**src/rtl/serial_compare_ctrl_if.sv**
```systemverilog
// Request/response bundle between a datapath and the serial comparator controller.
// The master drives the request and operands; the slave returns status and the relation vector.
interface serial_compare_ctrl_if #(
    parameter int WIDTH = 8
);
    logic             start;
    logic [WIDTH-1:0] A;
    logic [WIDTH-1:0] B;
    logic             busy;
    logic             done;
    logic [5:0]       Y;

    modport master (
        output start, A, B,
        input  busy, done, Y
    );

    modport slave (
        input  start, A, B,
        output busy, done, Y
    );
endinterface

```
**src/rtl/serial_compare_ctrl.sv**
```systemverilog
// MSB-first bit-serial unsigned comparator controller with start/busy/done handshake.
// One bit per clock through a shared 1-bit compare stage; stops at the first differing bit.
module serial_compare_bit (
    input  logic a,
    input  logic b,
    output logic diff,
    output logic gt
);
    assign diff = a ^ b;
    assign gt   = a & ~b;
endmodule

module serial_compare_ctrl #(
    parameter int WIDTH = 8
) (
    input  logic                 clk,
    input  logic                 rst_n,
    serial_compare_ctrl_if.slave bus
);
    localparam int IW = (WIDTH > 1) ? $clog2(WIDTH) : 1;

    localparam logic [5:0] Y_EQ = 6'b110001;
    localparam logic [5:0] Y_GT = 6'b101010;
    localparam logic [5:0] Y_LT = 6'b010110;

    typedef enum logic [1:0] {
        IDLE = 2'd0,
        RUN  = 2'd1,
        DONE = 2'd2
    } state_t;

    state_t           state_q, state_d;
    logic [IW-1:0]    idx_q, idx_d;
    logic [WIDTH-1:0] a_q, b_q;
    logic [5:0]       y_q, y_d;
    logic             load;
    logic             bit_diff, bit_gt;

    serial_compare_bit u_bit (
        .a    (a_q[idx_q]),
        .b    (b_q[idx_q]),
        .diff (bit_diff),
        .gt   (bit_gt)
    );

    always_comb begin
        state_d = state_q;
        idx_d   = idx_q;
        y_d     = y_q;
        load    = 1'b0;
        unique case (state_q)
            IDLE: begin
                if (bus.start) begin
                    load    = 1'b1;
                    idx_d   = IW'(WIDTH - 1);
                    state_d = RUN;
                end
            end
            RUN: begin
                // start is deliberately not looked at here: no queuing or restart mid-scan
                if (bit_diff) begin
                    y_d     = bit_gt ? Y_GT : Y_LT;
                    state_d = DONE;
                end else if (idx_q == '0) begin
                    y_d     = Y_EQ;
                    state_d = DONE;
                end else begin
                    idx_d = idx_q - 1'b1;
                end
            end
            DONE: begin
                if (bus.start) begin
                    load    = 1'b1;
                    idx_d   = IW'(WIDTH - 1);
                    state_d = RUN;
                end else begin
                    state_d = IDLE;
                end
            end
            default: state_d = IDLE;
        endcase
    end

    always_ff @(posedge clk or negedge rst_n) begin
        if (!rst_n) begin
            state_q <= IDLE;
            idx_q   <= '0;
            a_q     <= '0;
            b_q     <= '0;
            y_q     <= '0;
        end else begin
            state_q <= state_d;
            idx_q   <= idx_d;
            y_q     <= y_d;
            if (load) begin
                a_q <= bus.A;
                b_q <= bus.B;
            end
        end
    end

    // done is a decode of the DONE state register, so it is registered and one cycle wide
    assign bus.busy = (state_q == RUN);
    assign bus.done = (state_q == DONE);
    assign bus.Y    = y_q;
endmodule

```
**src/flat_wrapper.sv**
```systemverilog
// flat-port wrapper written by rule: the top's interface ports become plain ports
module serial_compare_ctrl_flat 
#(
    parameter int WIDTH = 8
)
  (clk, rst_n, bus_start, bus_A, bus_B, bus_busy, bus_done, bus_Y);
  serial_compare_ctrl_if #(.WIDTH(WIDTH)) bus_i ();
  input  logic clk;
  input  logic rst_n;
  input wire logic [$bits(bus_i.start)-1:0] bus_start;
  input wire logic [$bits(bus_i.A)-1:0] bus_A;
  input wire logic [$bits(bus_i.B)-1:0] bus_B;
  output wire logic [$bits(bus_i.busy)-1:0] bus_busy;
  output wire logic [$bits(bus_i.done)-1:0] bus_done;
  output wire logic [$bits(bus_i.Y)-1:0] bus_Y;
  assign bus_i.start = bus_start;
  assign bus_i.A = bus_A;
  assign bus_i.B = bus_B;
  assign bus_busy = bus_i.busy;
  assign bus_done = bus_i.done;
  assign bus_Y = bus_i.Y;
  serial_compare_ctrl #(.WIDTH(WIDTH)) u_core (.clk(clk), .rst_n(rst_n), .bus(bus_i));
endmodule
```
**config.mk**
```make
export PLATFORM = asap7
export DESIGN_NAME = serial_compare_ctrl_flat
export DESIGN_NICKNAME = d
export VERILOG_FILES = /design/src/rtl/serial_compare_ctrl_if.sv /design/src/rtl/serial_compare_ctrl.sv /design/src/flat_wrapper.sv
export SDC_FILE = /design/constraint.sdc
export NUM_CORES = 1
export LEC_CHECK = 0
export BUFFER_PORTS_ARGS = -buffer_cell BUFx4_ASAP7_75t_R
export CAP_MARGIN = 0
export CORE_UTILIZATION = 61
export CORNER = TC
export CTS_CLUSTER_SIZE = 30
export DETAILED_ROUTE_END_ITERATION = 10
export PLACE_DENSITY = 0.86
export SLEW_MARGIN = 30
export SYNTH_ARGS = -nofsm -noshare
export SYNTH_HDL_FRONTEND = slang
export SYNTH_SLANG_ARGS = --single-unit
export TNS_END_PERCENT = 30
```
**constraint.sdc**
```tcl
# times in ps, capacitances in fF
create_clock -name clk -period 460 [get_ports clk]
set_input_delay 46 -clock clk [delete_from_list [all_inputs] [get_ports clk]]
set_output_delay 46 -clock clk [all_outputs]
set_load 5 [all_outputs]
```
Yosys cells after proc, flatten, opt, wreduce, memory -nomap -nowiden

Index checks and enable logic that the tools add are counted.

Flip-flop bits (word level): 27
Output and inout bits: 8
Logic and storage cells: 43

Reductions and logical operators: 8
Equal/unequal tests: 7
Multiplexer cells: 18
$add $sub $neg: 1
Magnitude comparators: 1
Bitwise operators: 3

Operator list:

| cell                                                | number |
|---|---|
| two-way mux 6 bit                                   | 3 |
| two-way mux 3 bit                                   | 3 |
| binary-select mux 1 bit (select 3 bit)              | 2 |
| two-way mux 2 bit                                   | 3 |
| != test 2 bit (second input constant)               | 3 |
| one-hot mux 2 bit (3 select lines)                  | 1 |
| one-hot mux 3 bit (2 select lines)                  | 1 |
| two-way mux 1 bit                                   | 5 |
| < comparator 3 x 4 -> 1 bit (second input constant) | 1 |
| AND reduction 2 bit                                 | 2 |
| AND reduction 4 bit                                 | 1 |
| nonzero test 2 bit                                  | 2 |
| zero test 3 bit                                     | 1 |
| != test 3 x 1 -> 1 bit (second input constant)      | 1 |
| subtractor 3 x 1 -> 3 bit (second input constant)   | 1 |
| == test 2 x 1 -> 1 bit (second input constant)      | 1 |
| == test 2 bit (second input constant)               | 1 |
| zero test 2 bit                                     | 1 |
| != test 2 x 1 -> 1 bit (second input constant)      | 1 |
| OR reduction 2 bit                                  | 1 |
| bitwise AND 1 bit                                   | 1 |
| NOT 1 bit                                           | 1 |
| bitwise XOR 1 bit                                   | 1 |

Depth between registers and ports, before layout

Gate-level depths: netlist of the first run.

Depth after elaboration: 6
Depth in mapped cells: 7
Gate-level depth less buffers: 6

Hierarchy

From an unflattened synthesis of the first run, not the netlist that was laid out.

Cell total of the unflattened synthesis: 138
Area, all modules: 20.062 um2

Modules (own cells, without submodules):

| module              | instances | cells each | sequential area each (um2) | area each (um2) |
|---|---|---|---|---|
| serial_compare_ctrl | 1         | 135        | 10.235                     | 19.756 |
| serial_compare_bit  | 1         | 3          | 0.000                      | 0.306 |

Worst setup path after synthesis of the first run

OpenSTA, ideal clock, no wires.

Path type: register to register
Start: register u_core.idx_q[0]
End: register u_core.idx_q[0]
Cell stages (with the launch flop): 8
Clock period less this slack: 282.5 ps
Path buffers: 1
Path slack: 177.5 ps
Data arrival time: 274.1 ps
Cells stage by stage: DFFASRHQNx1 > BUFx6f > NAND2x1 > OA211x2 > OR3x2 > OA211x2 > OR4x1 > OA21x2

Longest elaborated chain between the ends: 5
Elaborated cells between the ends (all ways): 13

RTL lines:

| what                                                             | RTL line                                             | source |
|---|---|---|
| from (decl)                                                      | serial_compare_ctrl.sv:33                            | `logic [IW-1:0] idx_q, idx_d;` |
| from (signal assigned)                                           | serial_compare_ctrl.sv:93                            | `idx_q <= idx_d;` |
| binary-select mux 1 bit (select 3 bit), on equally long branches | serial_compare_ctrl.sv:40, serial_compare_ctrl.sv:41 |  |
| two-way mux 1 bit, on equally long branches                      | serial_compare_ctrl.sv:40, serial_compare_ctrl.sv:41 |  |
| bitwise XOR 1 bit                                                | serial_compare_ctrl.sv:9                             | `assign diff = a ^ b;` |
| != test 2 bit (no line)                                          | -                                                    |  |
| AND reduction 4 bit (no line)                                    | -                                                    |  |

Parallel ways exist; a longest one is shown, timed or not. The select of a mux whose other input is x is not followed.
A chain may end at the register's enable or synchronous reset.

Worst setup path after layout of the first run

Start: register u_core.state_q[0]
End: output port bus_busy

Longest elaborated chain between the ends: 1

RTL lines:

| what                   | RTL line                   | source |
|---|---|---|
| from (decl)            | serial_compare_ctrl.sv:32  | `state_t state_q, state_d;` |
| from (signal assigned) | serial_compare_ctrl.sv:92  | `state_q <= state_d;` |
| == test 2 x 1 -> 1 bit | serial_compare_ctrl.sv:103 | `assign bus.busy = (state_q == RUN);` |
| to (decl)              | flat_wrapper.sv:13         | `output wire logic [$bits(bus_i.busy)-1:0] bus_busy;` |

No other way between the ends.

==> results of run 1 <==
[sequential cells by signal (all words and copies together) (netlist names)]
name	cells
u_core.state_q	2
u_core.a_q	8
u_core.idx_q	3
u_core.b_q	8
u_core.bus.Y	6
[logic make-up (layout without fill, tap and decap cells)]
| family | after synthesis | after routing | share of synthesized area (%) |
|---|---|---|---|
| compound gates | 47 | 47 | 25.1 |
| xor+xnor | 1 | 1 | 0.731 |
| buf+inv | 27 | 51 | 6.72 |
| flops | 27 | 27 | 46.7 |
| other cells | 1 | 27 | 0.199 |
| simple gates | 48 | 48 | 20.6 |
[critical path: cells and delay by family, from the launching register on]
family / cells / cell delay, ps
buffers and inverters: 3 / 116
DFF: 1 / 103
and+or+nand+nor: 1 / 38
[layout make-up]
class,count,area [µm²]
tie cells,27,1.18
fillers,173,6.97
multi-input cells,96,10.2
flip-flops and latches,27,10.2
repair buffers,27,2.73
inverters,20,0.875
clock buffers,4,0.292
well taps,42,1.22
[timing repair]
| action | 4_1_cts | 5_1_grt |
|---|---|---|
| hold buffers | 1 | 0 |
| endpoints found under the hold margin | 27 | 0 |
| gates resized for setup | 0 | 0 |
[how the worst max path moves through the flow]
stage / startpoint / to / slack [ps] / depth (start not counted)
floorplan: u_core.idx_q[0] / u_core.idx_q[0] / 178 / 7
global placement: u_core.idx_q[0] / u_core.idx_q[0] / 129 / 6
detailed placement: u_core.idx_q[0] / u_core.idx_q[0] / 123 / 6
CTS: u_core.state_q[0] / bus_busy / 109 / 4
global route: u_core.state_q[0] / bus_busy / 92 / 4
finish: u_core.state_q[0] / bus_busy / 104 / 4
[per-layer routing]
metal	up-vias	track usage (%)	share of wire (%)
M1	590	-	-
M2	798	16.6	34
M3	106	14.8	51
M4	19	2.45	10
M5	0	2.63	4.3
M6	0	0	0
M7	-	0	0
[cell usage in the layout (no fill, tap or decap), types with 3 or more instances in the layout]
cell type	n
NAND2x1_ASAP7_75t_R	14
AO21x1_ASAP7_75t_R	19
OA21x2_ASAP7_75t_R	5
INVx1_ASAP7_75t_R	20
BUFx2_ASAP7_75t_R	5
AND3x1_ASAP7_75t_R	11
AND2x2_ASAP7_75t_R	4
BUFx4_ASAP7_75t_R	26
NOR3x1_ASAP7_75t_R	4
DFFASRHQNx1_ASAP7_75t_R	27
TIEHIx1_ASAP7_75t_R	27
OA22x2_ASAP7_75t_R	3
OR3x1_ASAP7_75t_R	3
NOR2x1_ASAP7_75t_R	9
OA211x2_ASAP7_75t_R	10
[power by group through the flow]
stage | Sequential, W | Combinational (W) | Clock (W)
after floorplan | 0.000129 | 0.000197 | 0
after global placement | 0.000144 | 0.000207 | 0
after detailed placement | 0.000145 | 0.000210 | 0
after CTS | 0.000142 | 0.000211 | 0.0000287
after global routing | 0.000144 | 0.000221 | 0.0000304
final | 0.000141 | 0.000212 | 0.0000286
[metrics by stage]
step	worst slack (ps)	hold slack, ps
2_1_floorplan	178	24.8
5_1_grt	91.9	10.7
3_5_place_dp	123	60.3
4_1_cts	109	13.6
3_3_place_gp	129	59.9
6_report	104	12.3
==> metrics.md, run 1 <==
| Metric | Value |
|---|---|
| Total die area | 63.9 µm² |
| P per Cell Area | 14300 nW/µm² |
| Hpwl dp | 299 µm |
| Average routed wire per standard cell | 1.52 µm |
| Data arrival time of the critical path | 310 ps |
| Largest fanout on the critical path | 11 |
| Clock network power share | 7.5% |
| Main synth FF type | DFFASRHQNx1_ASAP7_75t_R |
| Number of primary I/O pins | 27 |
| Fmax achieved | 2810 MHz |
| Routability congestion estimate | 0.511 |
| Gate Count Post-Synth | 151 |
| Post-synthesis sequential element count | 27 |
| Wire length of the first global-routing pass | 630 µm |
| Non-Filler Instances | 243 |
| Worst-Margin Slew | 167 ps |
| Number of nets still failing antenna checks after routing | 0 |
| Router iterations before antenna repair | 2 |
| Relative contribution of sequential cells to total power | 37.1% |
| Maximum number of pins on one net before global-route repair | 28 |
| Synthesized area | 21.9 µm² |
| Worst reg-to-reg setup slack | 120 ps |
| Via count of the first global-routing pass | 1428 |
| Ratio of routed vias to standard cells | 6.23 |
| Leak | 17.7 nW |
| Unrepaired setup endpoints after global routing | no |
| Placed instance count | 238 |
| Total routing usage reported by global routing | 7.40% |
| Status | completed |
| Number of hold violations in the final report | 0 |
| Vias post-DR | 1513 |
| Count of buffers added by post-CTS timing repair for setup | 0 |
| Portion of total power attributed to combinational logic | 55.4% |
| Post-layout min period | 356 ps |
| Cell types with the highest counts after synthesis | DFFASRHQNx1_ASAP7_75t_R, INVx1_ASAP7_75t_R, AO21x1_ASAP7_75t_R, NAND2x1_ASAP7_75t_R, AND3x1_ASAP7_75t_R |
| Most frequent cell on the critical path | INVx1_ASAP7_75t_R |
| Max-slew violation total from the final report | 0 |
| Post-route setup TNS | 0 ps |
| Leftover overflow at the end of global routing | 0 |
| Area fraction of the dominant cell type after synthesis | 46.7% |
| Reg2reg start | u_core.idx_q[0] |
| Sequential share of the synthesized area | 46.7% |
| Number of max-cap violations | 0 |
| Crit. End Element | output pin |
| Share of flip-flops with an asynchronous set or reset | 100% |
| Share of post-route cells with drive strength above 1 | 29.9% |
| YS warnings | 1 |
| Path type of the worst setup path | flop to output pin |
| Crit start category | flop |
| Max H-tree Level | 1 |
| Highest ir drop seen on vdd | 4.27 mV |
| Floorplan die width | 8.00 µm |
| Synthesized area per cell | 0.145 µm² |
| Latest clock arrival within the worst-skew pair | 50 ps |
| Post-route standard cell area excluding fillers | 26.7 µm² |
| Routed wire length on M3 | 189 µm |
| P_int | 0.000222 W |
| Clock Root Buffer | BUFx2_ASAP7_75t_R |
| Cell with the most instances after synthesis | DFFASRHQNx1_ASAP7_75t_R |
| Antenna diode count | 0 |
| Slowest stage delay, CP | 103 ps |
| Cells along the critical path | INVx1 > NAND2x1 > INVx1 > BUFx4 |
| Routed M2 length | 127 µm |
| Placeable core region | 33.7 µm² |
| Nets@finish | 221 |
| Worst r2r dst | u_core.idx_q[1] |
| Core Util, Final | 79.3% |
| Dpl cell area | 26.3 µm² |
| Wire length after detailed routing | 369 µm |
| Endpoint required time on the critical path | 414 ps |
| Tcrit/Tclk final | 77.3% |
| Clock sink total | 27 |
| Port Buffers | 26 |
| Net switching power | 0.000160 W |
| Tot Pwr | 0.000382 W |
| Final setup violation count | 0 |
| Synth cell types | 27 |
| Clock Skews | 4.60 ps |
| CTS tree | built |
| Highest-delay cell along the critical path | DFFASRHQNx1_ASAP7_75t_R |
| Cells taking the most area after synthesis | DFFASRHQNx1_ASAP7_75t_R, AO21x1_ASAP7_75t_R, NAND2x1_ASAP7_75t_R |
| Remaining max-slew budget at the tightest pin | 47.8% |
| Standard-cell row count | 21 |
| Die Y-Extent | 8.00 µm |
| Dominant cell type by area after synthesis | DFFASRHQNx1_ASAP7_75t_R |
| Worst-path clk slew | 43 ps |
| Path depth of the worst reg2reg path | 6 |
| Clock Path Buffers | 2 |
| Net switching fraction of the power | 41.9% |
| Classification of the worst-slack hold path | input port to asynchronous set/reset pin |
| Number of DRC markers in iteration 0 | 82 |
| Number of design rule violations left after detail routing | 0 |
| M4 Routed Length | 37 µm |
| Starting Density | 65.1% |
| TritonCTS Buffers | 3 |
| P&R area growth vs syn | 21.8% |
(Power assumes the default switching activity.)
==> inputs of run 2 (changes only) <==
ABC_AREA = 1   (was not set)
CORE_UTILIZATION = 52   (was 61)
PLACE_DENSITY = 0.78   (was 0.86)
clock period = 300 ps   (was 460 ps; I/O delays follow)
==> metrics.md, run 2 <==
| Metric | Value |
|---|---|
| Status | finished with violations |
| Violated checks | setup timing |
| Share of flip-flops with an asynchronous set or reset | 100% |
| Origin of the worst min-delay path | bus_A[0] |
| Main synth FF type | DFFASRHQNx1_ASAP7_75t_R |
| Ratio of routed vias to standard cells | 5.44 |
| Clock Root Buffer | BUFx2_ASAP7_75t_R |
| Number of fillers in the final layout | 236 |
| Synth cell types | 19 |
| Post-synthesis sequential element count | 27 |
| Most used cells in the layout excluding fill and tap cells | DFFASRHQNx1_ASAP7_75t_R, TIEHIx1_ASAP7_75t_R, BUFx4_ASAP7_75t_R |
| Placeable core region | 43.7 µm² |
| Max-slew violation total from the final report | 0 |
| Share of post-route cells with drive strength above 1 | 28.3% |
| Number of DRC markers in iteration 0 | 24 |
| Clock Path Buffers | 2 |
| Number of primary I/O pins | 27 |
| YS warnings | 1 |
| Post-route setup TNS | -43.4 ps |
| Area of the multi-input gates | 11.7 µm² |
| Total routing usage reported by global routing | 7.34% |
| Largest fanout on the critical path | 4 |
| Data arrival time of the critical path | 346 ps |
| Portion of total power attributed to combinational logic | 64.4% |
| Area fraction of the dominant cell type after synthesis | 42.4% |
| Wire length of the first global-routing pass | 731 µm |
| Total die area | 77.7 µm² |
| Endpoint required time on the critical path | 338 ps |
| Dominant cell type by area after synthesis | DFFASRHQNx1_ASAP7_75t_R |
| Final worst setup slack | -8.40 ps |
| Number of nets still failing antenna checks after routing | 0 |
| Port Buffers | 26 |
| P_int | 0.000409 W |
| Vias post-DR | 1643 |
| Cell with the most instances after synthesis | DFFASRHQNx1_ASAP7_75t_R |
| Fmax achieved | 3240 MHz |
| CTS tree | built |
| P&R area growth vs syn | 29.4% |
| Leak | 21.0 nW |
| Clock sink total | 27 |
| Crit. End Element | flop |
| Relative contribution of sequential cells to total power | 28.5% |
| Resize count post-CTS | 0 |
| Highest ir drop seen on vdd | 6.07 mV |
| Latest clock arrival within the worst-skew pair | 51 ps |
| Cells taking the most area after synthesis | DFFASRHQNx1_ASAP7_75t_R, NOR2x1_ASAP7_75t_R, OAI21x1_ASAP7_75t_R |
| Cell types with the highest counts after synthesis | DFFASRHQNx1_ASAP7_75t_R, NOR2x1_ASAP7_75t_R, INVx1_ASAP7_75t_R, NAND2x1_ASAP7_75t_R, OAI21x1_ASAP7_75t_R |
| Post-layout min period | 308 ps |
| Path type of the worst setup path | flop to flop |
| Crit start category | flop |
| Starting Density | 55.2% |
| Gate Count Post-Synth | 177 |
| P per Cell Area | 25100 nW/µm² |
| Unrepaired setup endpoints after global routing | yes |
| Router iterations before antenna repair | 4 |
| Worst-Margin Slew | 115 ps |
| Number of max-cap violations | 0 |
| Clock network power share | 7.1% |
| Max H-tree Level | 1 |
| Remaining max-slew budget at the tightest pin | 64.0% |
| Worst-path clk slew | 46 ps |
| Net switching power | 0.000375 W |
| Die Y-Extent | 8.82 µm |
| Clock Skews | 4.79 ps |
| Standard-cell row count | 24 |
| Tcrit/Tclk final | 103% |
| Origin of the worst setup path | u_core.idx_q[0] |
| Routability congestion estimate | 0.498 |
| Placed instance count | 280 |
| Via count of the first global-routing pass | 1708 |
| Nets@finish | 274 |
| Non-Filler Instances | 302 |
| Leftover overflow at the end of global routing | 0 |
| Hpwl dp | 326 µm |
| Sequential share of the synthesized area | 42.4% |
| Synthesized area | 24.2 µm² |
| Net switching fraction of the power | 47.9% |
| Antenna diode count | 0 |
| Number of hold violations in the final report | 0 |
| Synthesized area per cell | 0.136 µm² |
| Wire length after detailed routing | 406 µm |
| Final setup violation count | 7 |
| Floorplan die width | 8.82 µm |
| Maximum number of pins on one net before global-route repair | 28 |
| Classification of the worst-slack hold path | input port to flop |
| Footprint of the flip-flops and latches | 10.2 µm² |
| TritonCTS Buffers | 3 |
| Reg2reg start | u_core.idx_q[0] |
| Number of design rule violations left after detail routing | 0 |
| Average routed wire per standard cell | 1.34 µm |
-- run 2: cell count changes after synthesis, sizes merged, moves of 3 or more --
cell	before	now
NOR2	9	28
OAI21	0	17
AOI21	0	15
OA211	10	0
NAND2	14	23
INV	20	26
OA21	5	0
AND3	11	7
NAND3	0	4
NOR3	4	0
AO21	19	16
OA22	3	0
-- run 2: through the flow --
stage	hold WS [ps]	instance area (µm²)	util, %	power, W	setup WS [ps]
detailed placement	44.6	29.4	67.2	0.000711	-10.7
global placement	44.3	29.4	67.2	0.000703	-3.95
floorplan	8.84	25.3	-	0.000631	6.25
finish	11.7	31.3	71.5	0.000784	-8.40
CTS	11.0	31.2	71.3	0.000784	-9.86
global route	10.2	31.3	71.5	0.000817	-19.8
-- run 2: final cells by class --
type                       count  area share [%]
multi-input combinational    116            37.5
tie                           27            3.78
sequential                    27            32.7
clock buffer                   4            1.35
tap                           48            4.48
inverter                      26            3.92
timing repair buffer          54            16.2
-- run 2: routing by layer --
layer	track usage [%]	share of wire (%)	wire [µm]
M2	14.6	35	142
M4	2.61	7.4	30
M6	0	0	0
M7	0	0	0
M5	1.78	3.0	12
M3	16.4	54	221
-- run 2: power groups by stage --
stage / Clock, W / Sequential, W / Combinational (W)
2_1_floorplan: 0 / 0.000222 / 0.000409
3_3_place_gp: 0 / 0.000227 / 0.000476
3_5_place_dp: 0 / 0.000228 / 0.000483
4_1_cts: 0.0000569 / 0.000224 / 0.000503
5_1_grt: 0.0000595 / 0.000228 / 0.000530
6_report: 0.0000558 / 0.000224 / 0.000505
-- run 2: cells by family (layout without fill, tap and decap cells) --
family,Yosys count,count (layout),synth area share [%]
simple gates,68,68,27.3
flops,27,27,42.4
compound gates,48,48,21.2
buf+inv,33,84,8.93
other cells,1,27,0.181
-- run 2: critical path, cell delays in order, from the launching register on --
cell and delay [ps]:
DFFASRHQNx1_ASAP7_75t_R 89, BUFx3_ASAP7_75t_R 36, NOR2x1_ASAP7_75t_R 18, INVx1_ASAP7_75t_R 13, AOI21x1_ASAP7_75t_R 14, OAI21x1_ASAP7_75t_R 15, NAND2x2_ASAP7_75t_R 21, NAND2x2_ASAP7_75t_R 13
AOI21x1_ASAP7_75t_R 24, BUFx6f_ASAP7_75t_R 25, OAI21x1_ASAP7_75t_R 10, NAND2x1_ASAP7_75t_R 16
-- run 2: path summary, 6_finish.rpt --
check / end / slack (ps) / cells after the start
setup / recovery: u_core.idx_q[0] / -8 / 11
hold / removal: u_core.a_q[0] / 12 / 3
setup reg to reg: u_core.idx_q[0] / -8 / 11
hold reg to reg: u_core.bus.Y[2] / 53 / 1
max in group asynchronous: u_core.a_q[5] / 243 / 3
min in group asynchronous: u_core.bus.Y[0] / 25 / 3
-- run 2: what timing repair did --
item | 4_1_cts | 5_1_grt
hold endpoints to repair | 39 | 0
setup buffers | 3 | 1
pin swaps | 10 | 4
setup endpoints to repair | 10 | 10
hold buffers | 14 | 0
==> inputs of run 3 (changes only) <==
CORE_MARGIN = 1.5   (was not set)
CORE_UTILIZATION = 51   (was 52)
MAX_ROUTING_LAYER = M5   (was not set)
PLACE_DENSITY = 0.77   (was 0.78)
SYNTH_HIERARCHICAL = 1   (was not set)
SYNTH_MINIMUM_KEEP_SIZE = 0   (was not set)
==> metrics.md, run 3 <==
| Metric | Value |
|---|---|
| Port Buffers | 26 |
| Worst-path clk slew | 43 ps |
| P_int | 0.000409 W |
| Highest ir drop seen on vdd | 5.62 mV |
| Cell with the most instances after synthesis | DFFASRHQNx1_ASAP7_75t_R |
| Vias post-DR | 1504 |
| Leftover overflow at the end of global routing | 0 |
| Number of design rule violations left after detail routing | 0 |
| YS warnings | 34 |
| Final setup violation count | 10 |
| Max-slew violation total from the final report | 0 |
| Hold WS | 12.1 ps |
| Data arrival time of the critical path | 353 ps |
| Die Y-Extent | 9.67 µm |
| Floorplan die width | 9.67 µm |
| Wire length after detailed routing | 377 µm |
| M2 track utilization from global routing | 11.0% |
| Number of nets still failing antenna checks after routing | 0 |
| Tcrit/Tclk final | 107% |
| Most heavily used metal layer in global routing | M3 |
| Unrepaired setup endpoints after global routing | yes |
| Number of max-cap violations | 0 |
| GRT M4 Usage | 1.04% |
| Portion of total power attributed to combinational logic | 63.3% |
| Area fraction of the dominant cell type after synthesis | 45.1% |
| Sequential share of the synthesized area | 45.1% |
| Standard-cell row count | 24 |
| CTS tree | built |
| Total routing usage reported by global routing | 7.05% |
| Ratio of routed vias to standard cells | 5.31 |
| Via count of the first global-routing pass | 1566 |
| Remaining max-slew budget at the tightest pin | 61.8% |
| Endpoint required time on the critical path | 332 ps |
| Antenna diode count | 0 |
| Clock Root Buffer | BUFx2_ASAP7_75t_R |
| Path type of the worst setup path | flop to flop |
| Post-route setup TNS | -143 ps |
| Classification of the worst-slack hold path | input port to flop |
| Clock sink total | 27 |
| Violated checks | setup timing |
| Worst path bufs/invs | 3 |
| GR M3 Demand/Resource | 11.7% |
| Routability congestion estimate | 0.531 |
| Average routed wire per standard cell | 1.33 µm |
| Clock Skews | 4.69 ps |
| Post-layout min period | 320 ps |
| Cells taking the most area after synthesis | DFFASRHQNx1_ASAP7_75t_R, NAND2x1_ASAP7_75t_R, NOR2x1_ASAP7_75t_R |
| Clock network power share | 5.9% |
| Final worst setup slack | -20.4 ps |
| P per Cell Area | 25300 nW/µm² |
| Gate Count Post-Synth | 159 |
| Latest clock arrival within the worst-skew pair | 51 ps |
| Share of flip-flops with an asynchronous set or reset | 100% |
| Router iterations before antenna repair | 2 |
| Clock Path Buffers | 2 |
| Placeable core region | 43.0 µm² |
| Wire length of the first global-routing pass | 645 µm |
| Worst-Margin Slew | 122 ps |
| TritonCTS Buffers | 3 |
| Nets@finish | 255 |
| Crit start category | flop |
| Max H-tree Level | 1 |
| Number of DRC markers in iteration 0 | 15 |
| Cell types with the highest counts after synthesis | DFFASRHQNx1_ASAP7_75t_R, NAND2x1_ASAP7_75t_R, INVx1_ASAP7_75t_R, NOR2x1_ASAP7_75t_R, AO21x1_ASAP7_75t_R |
| Worst path top cell family by delay | flip-flops |
| Synthesized area per cell | 0.143 µm² |
| Number of hold violations in the final report | 0 |
| Hpwl dp | 309 µm |
| Cells along the critical path | BUFx6f > OR2x2 > AOI21x1 > OAI21x1 > NAND2x1 > XOR2x1 > BUFx3 > NAND2x2 > NOR2x1 > INVx1 > OAI21x1 |
| Number of primary I/O pins | 27 |
| Fmax achieved | 3120 MHz |
| Status | finished with violations |
| Starting Density | 52.7% |
| Leak | 19.9 nW |
| Synthesized area | 22.7 µm² |
| Number of fillers in the final layout | 218 |
| Slowest stage delay, CP | 87 ps |
| Synth cell types | 27 |
| Maximum number of pins on one net before global-route repair | 28 |
| Net switching power | 0.000338 W |
| Post-synthesis sequential element count | 27 |
| Net switching fraction of the power | 45.2% |
| Largest fanout on the critical path | 5 |
| Highest-delay cell along the critical path | DFFASRHQNx1_ASAP7_75t_R |
| Total die area | 93.5 µm² |
| Most frequent cell on the critical path | OAI21x1_ASAP7_75t_R |
| Main synth FF type | DFFASRHQNx1_ASAP7_75t_R |
| Relative contribution of sequential cells to total power | 30.8% |
| Most used cells in the layout excluding fill and tap cells | DFFASRHQNx1_ASAP7_75t_R, TIEHIx1_ASAP7_75t_R, BUFx4_ASAP7_75t_R |
| P&R area growth vs syn | 30.0% |
| Crit. End Element | flop |
| Dominant cell type by area after synthesis | DFFASRHQNx1_ASAP7_75t_R |
| Share of post-route cells with drive strength above 1 | 33.6% |
-- run 3: power by group through the flow --
stage          clock network [W]  logic, W  registers [W]
2_1_floorplan                  0  0.000408       0.000214
3_3_place_gp                   0  0.000455       0.000233
3_5_place_dp                   0  0.000462       0.000234
4_1_cts                0.0000447  0.000475       0.000230
5_1_grt                0.0000467  0.000497       0.000234
6_report               0.0000440  0.000473       0.000230
-- run 3: final timing paths --
kind | start | end | slack [ps] | depth (start not counted)
hold / removal | bus_A[4] | u_core/a_q[4] | 12 | 3
hold reg to reg | u_core/bus.Y[1] | u_core/bus.Y[1] | 54 | 1
setup / recovery | u_core/idx_q[0] | u_core/bus.Y[2] | -20 | 11
max in group asynchronous | rst_n | u_core/idx_q[1] | 241 | 3
setup reg to reg | u_core/idx_q[0] | u_core/bus.Y[2] | -20 | 11
min in group asynchronous | rst_n | u_core/bus.Y[1] | 23 | 3
-- run 3: per-stage QoR --
step	instances	power (W)	worst slack [ps]	instance area (µm²)	util, %
after CTS	282	0.000750	-18.8	29.4	68.3
after floorplan	185	0.000622	-1.84	24.0	-
final	283	0.000747	-20.4	29.5	68.5
after global routing	283	0.000778	-31.9	29.5	68.5
after detailed placement	262	0.000695	-17.3	27.9	64.8
after global placement	262	0.000688	-11.9	27.9	64.8
-- run 3: cell type report --
cell class / count / area, µm² / share of cell area [%]
flip-flops and latches: 27 / 10.2 / 34.7
multi-input cells: 101 / 10.2 / 34.5
repair buffers: 54 / 5.02 / 17.0
well taps: 48 / 1.40 / 4.75
inverters: 22 / 1.18 / 4.01
tie cells: 27 / 1.18 / 4.01
clock buffers: 4 / 0.292 / 0.989
-- run 3: kinds of logic after synthesis --
| kind of cell | count (synthesis) | share of synthesized area, % |
|---|---|---|
| simple gates | 59 | 25.1 |
| compound gates | 40 | 18.3 |
| buf+inv | 30 | 9.83 |
| flops | 27 | 45.1 |
| xor+xnor | 2 | 1.48 |
| other cells | 1 | 0.193 |
-- run 3: tightest hold or removal path, delay by kind of cell --
family,cells,cell delay (ps)
AO/OA/AOI/OAI,1,17
AND/OR/NAND/NOR,1,16
buffers and inverters,1,22
-- run 3: metal layers --
metal / routed length (µm) / part of all wire [%]
M6: 0 / 0
M7: 0 / 0
M4: 22 / 5.8
M5: 19 / 5.0
M3: 196 / 52
M2: 137 / 36
-- run 3: what timing repair did --
action | 4_1_cts | 5_1_grt
gates resized for setup | 1 | 0
cloned | 1 | 0
hold buffers | 14 | 0
setup buffers | 1 | 1
endpoints found under the hold margin | 39 | 0
pin swaps | 9 | 3
setup endpoints to repair | 8 | 11
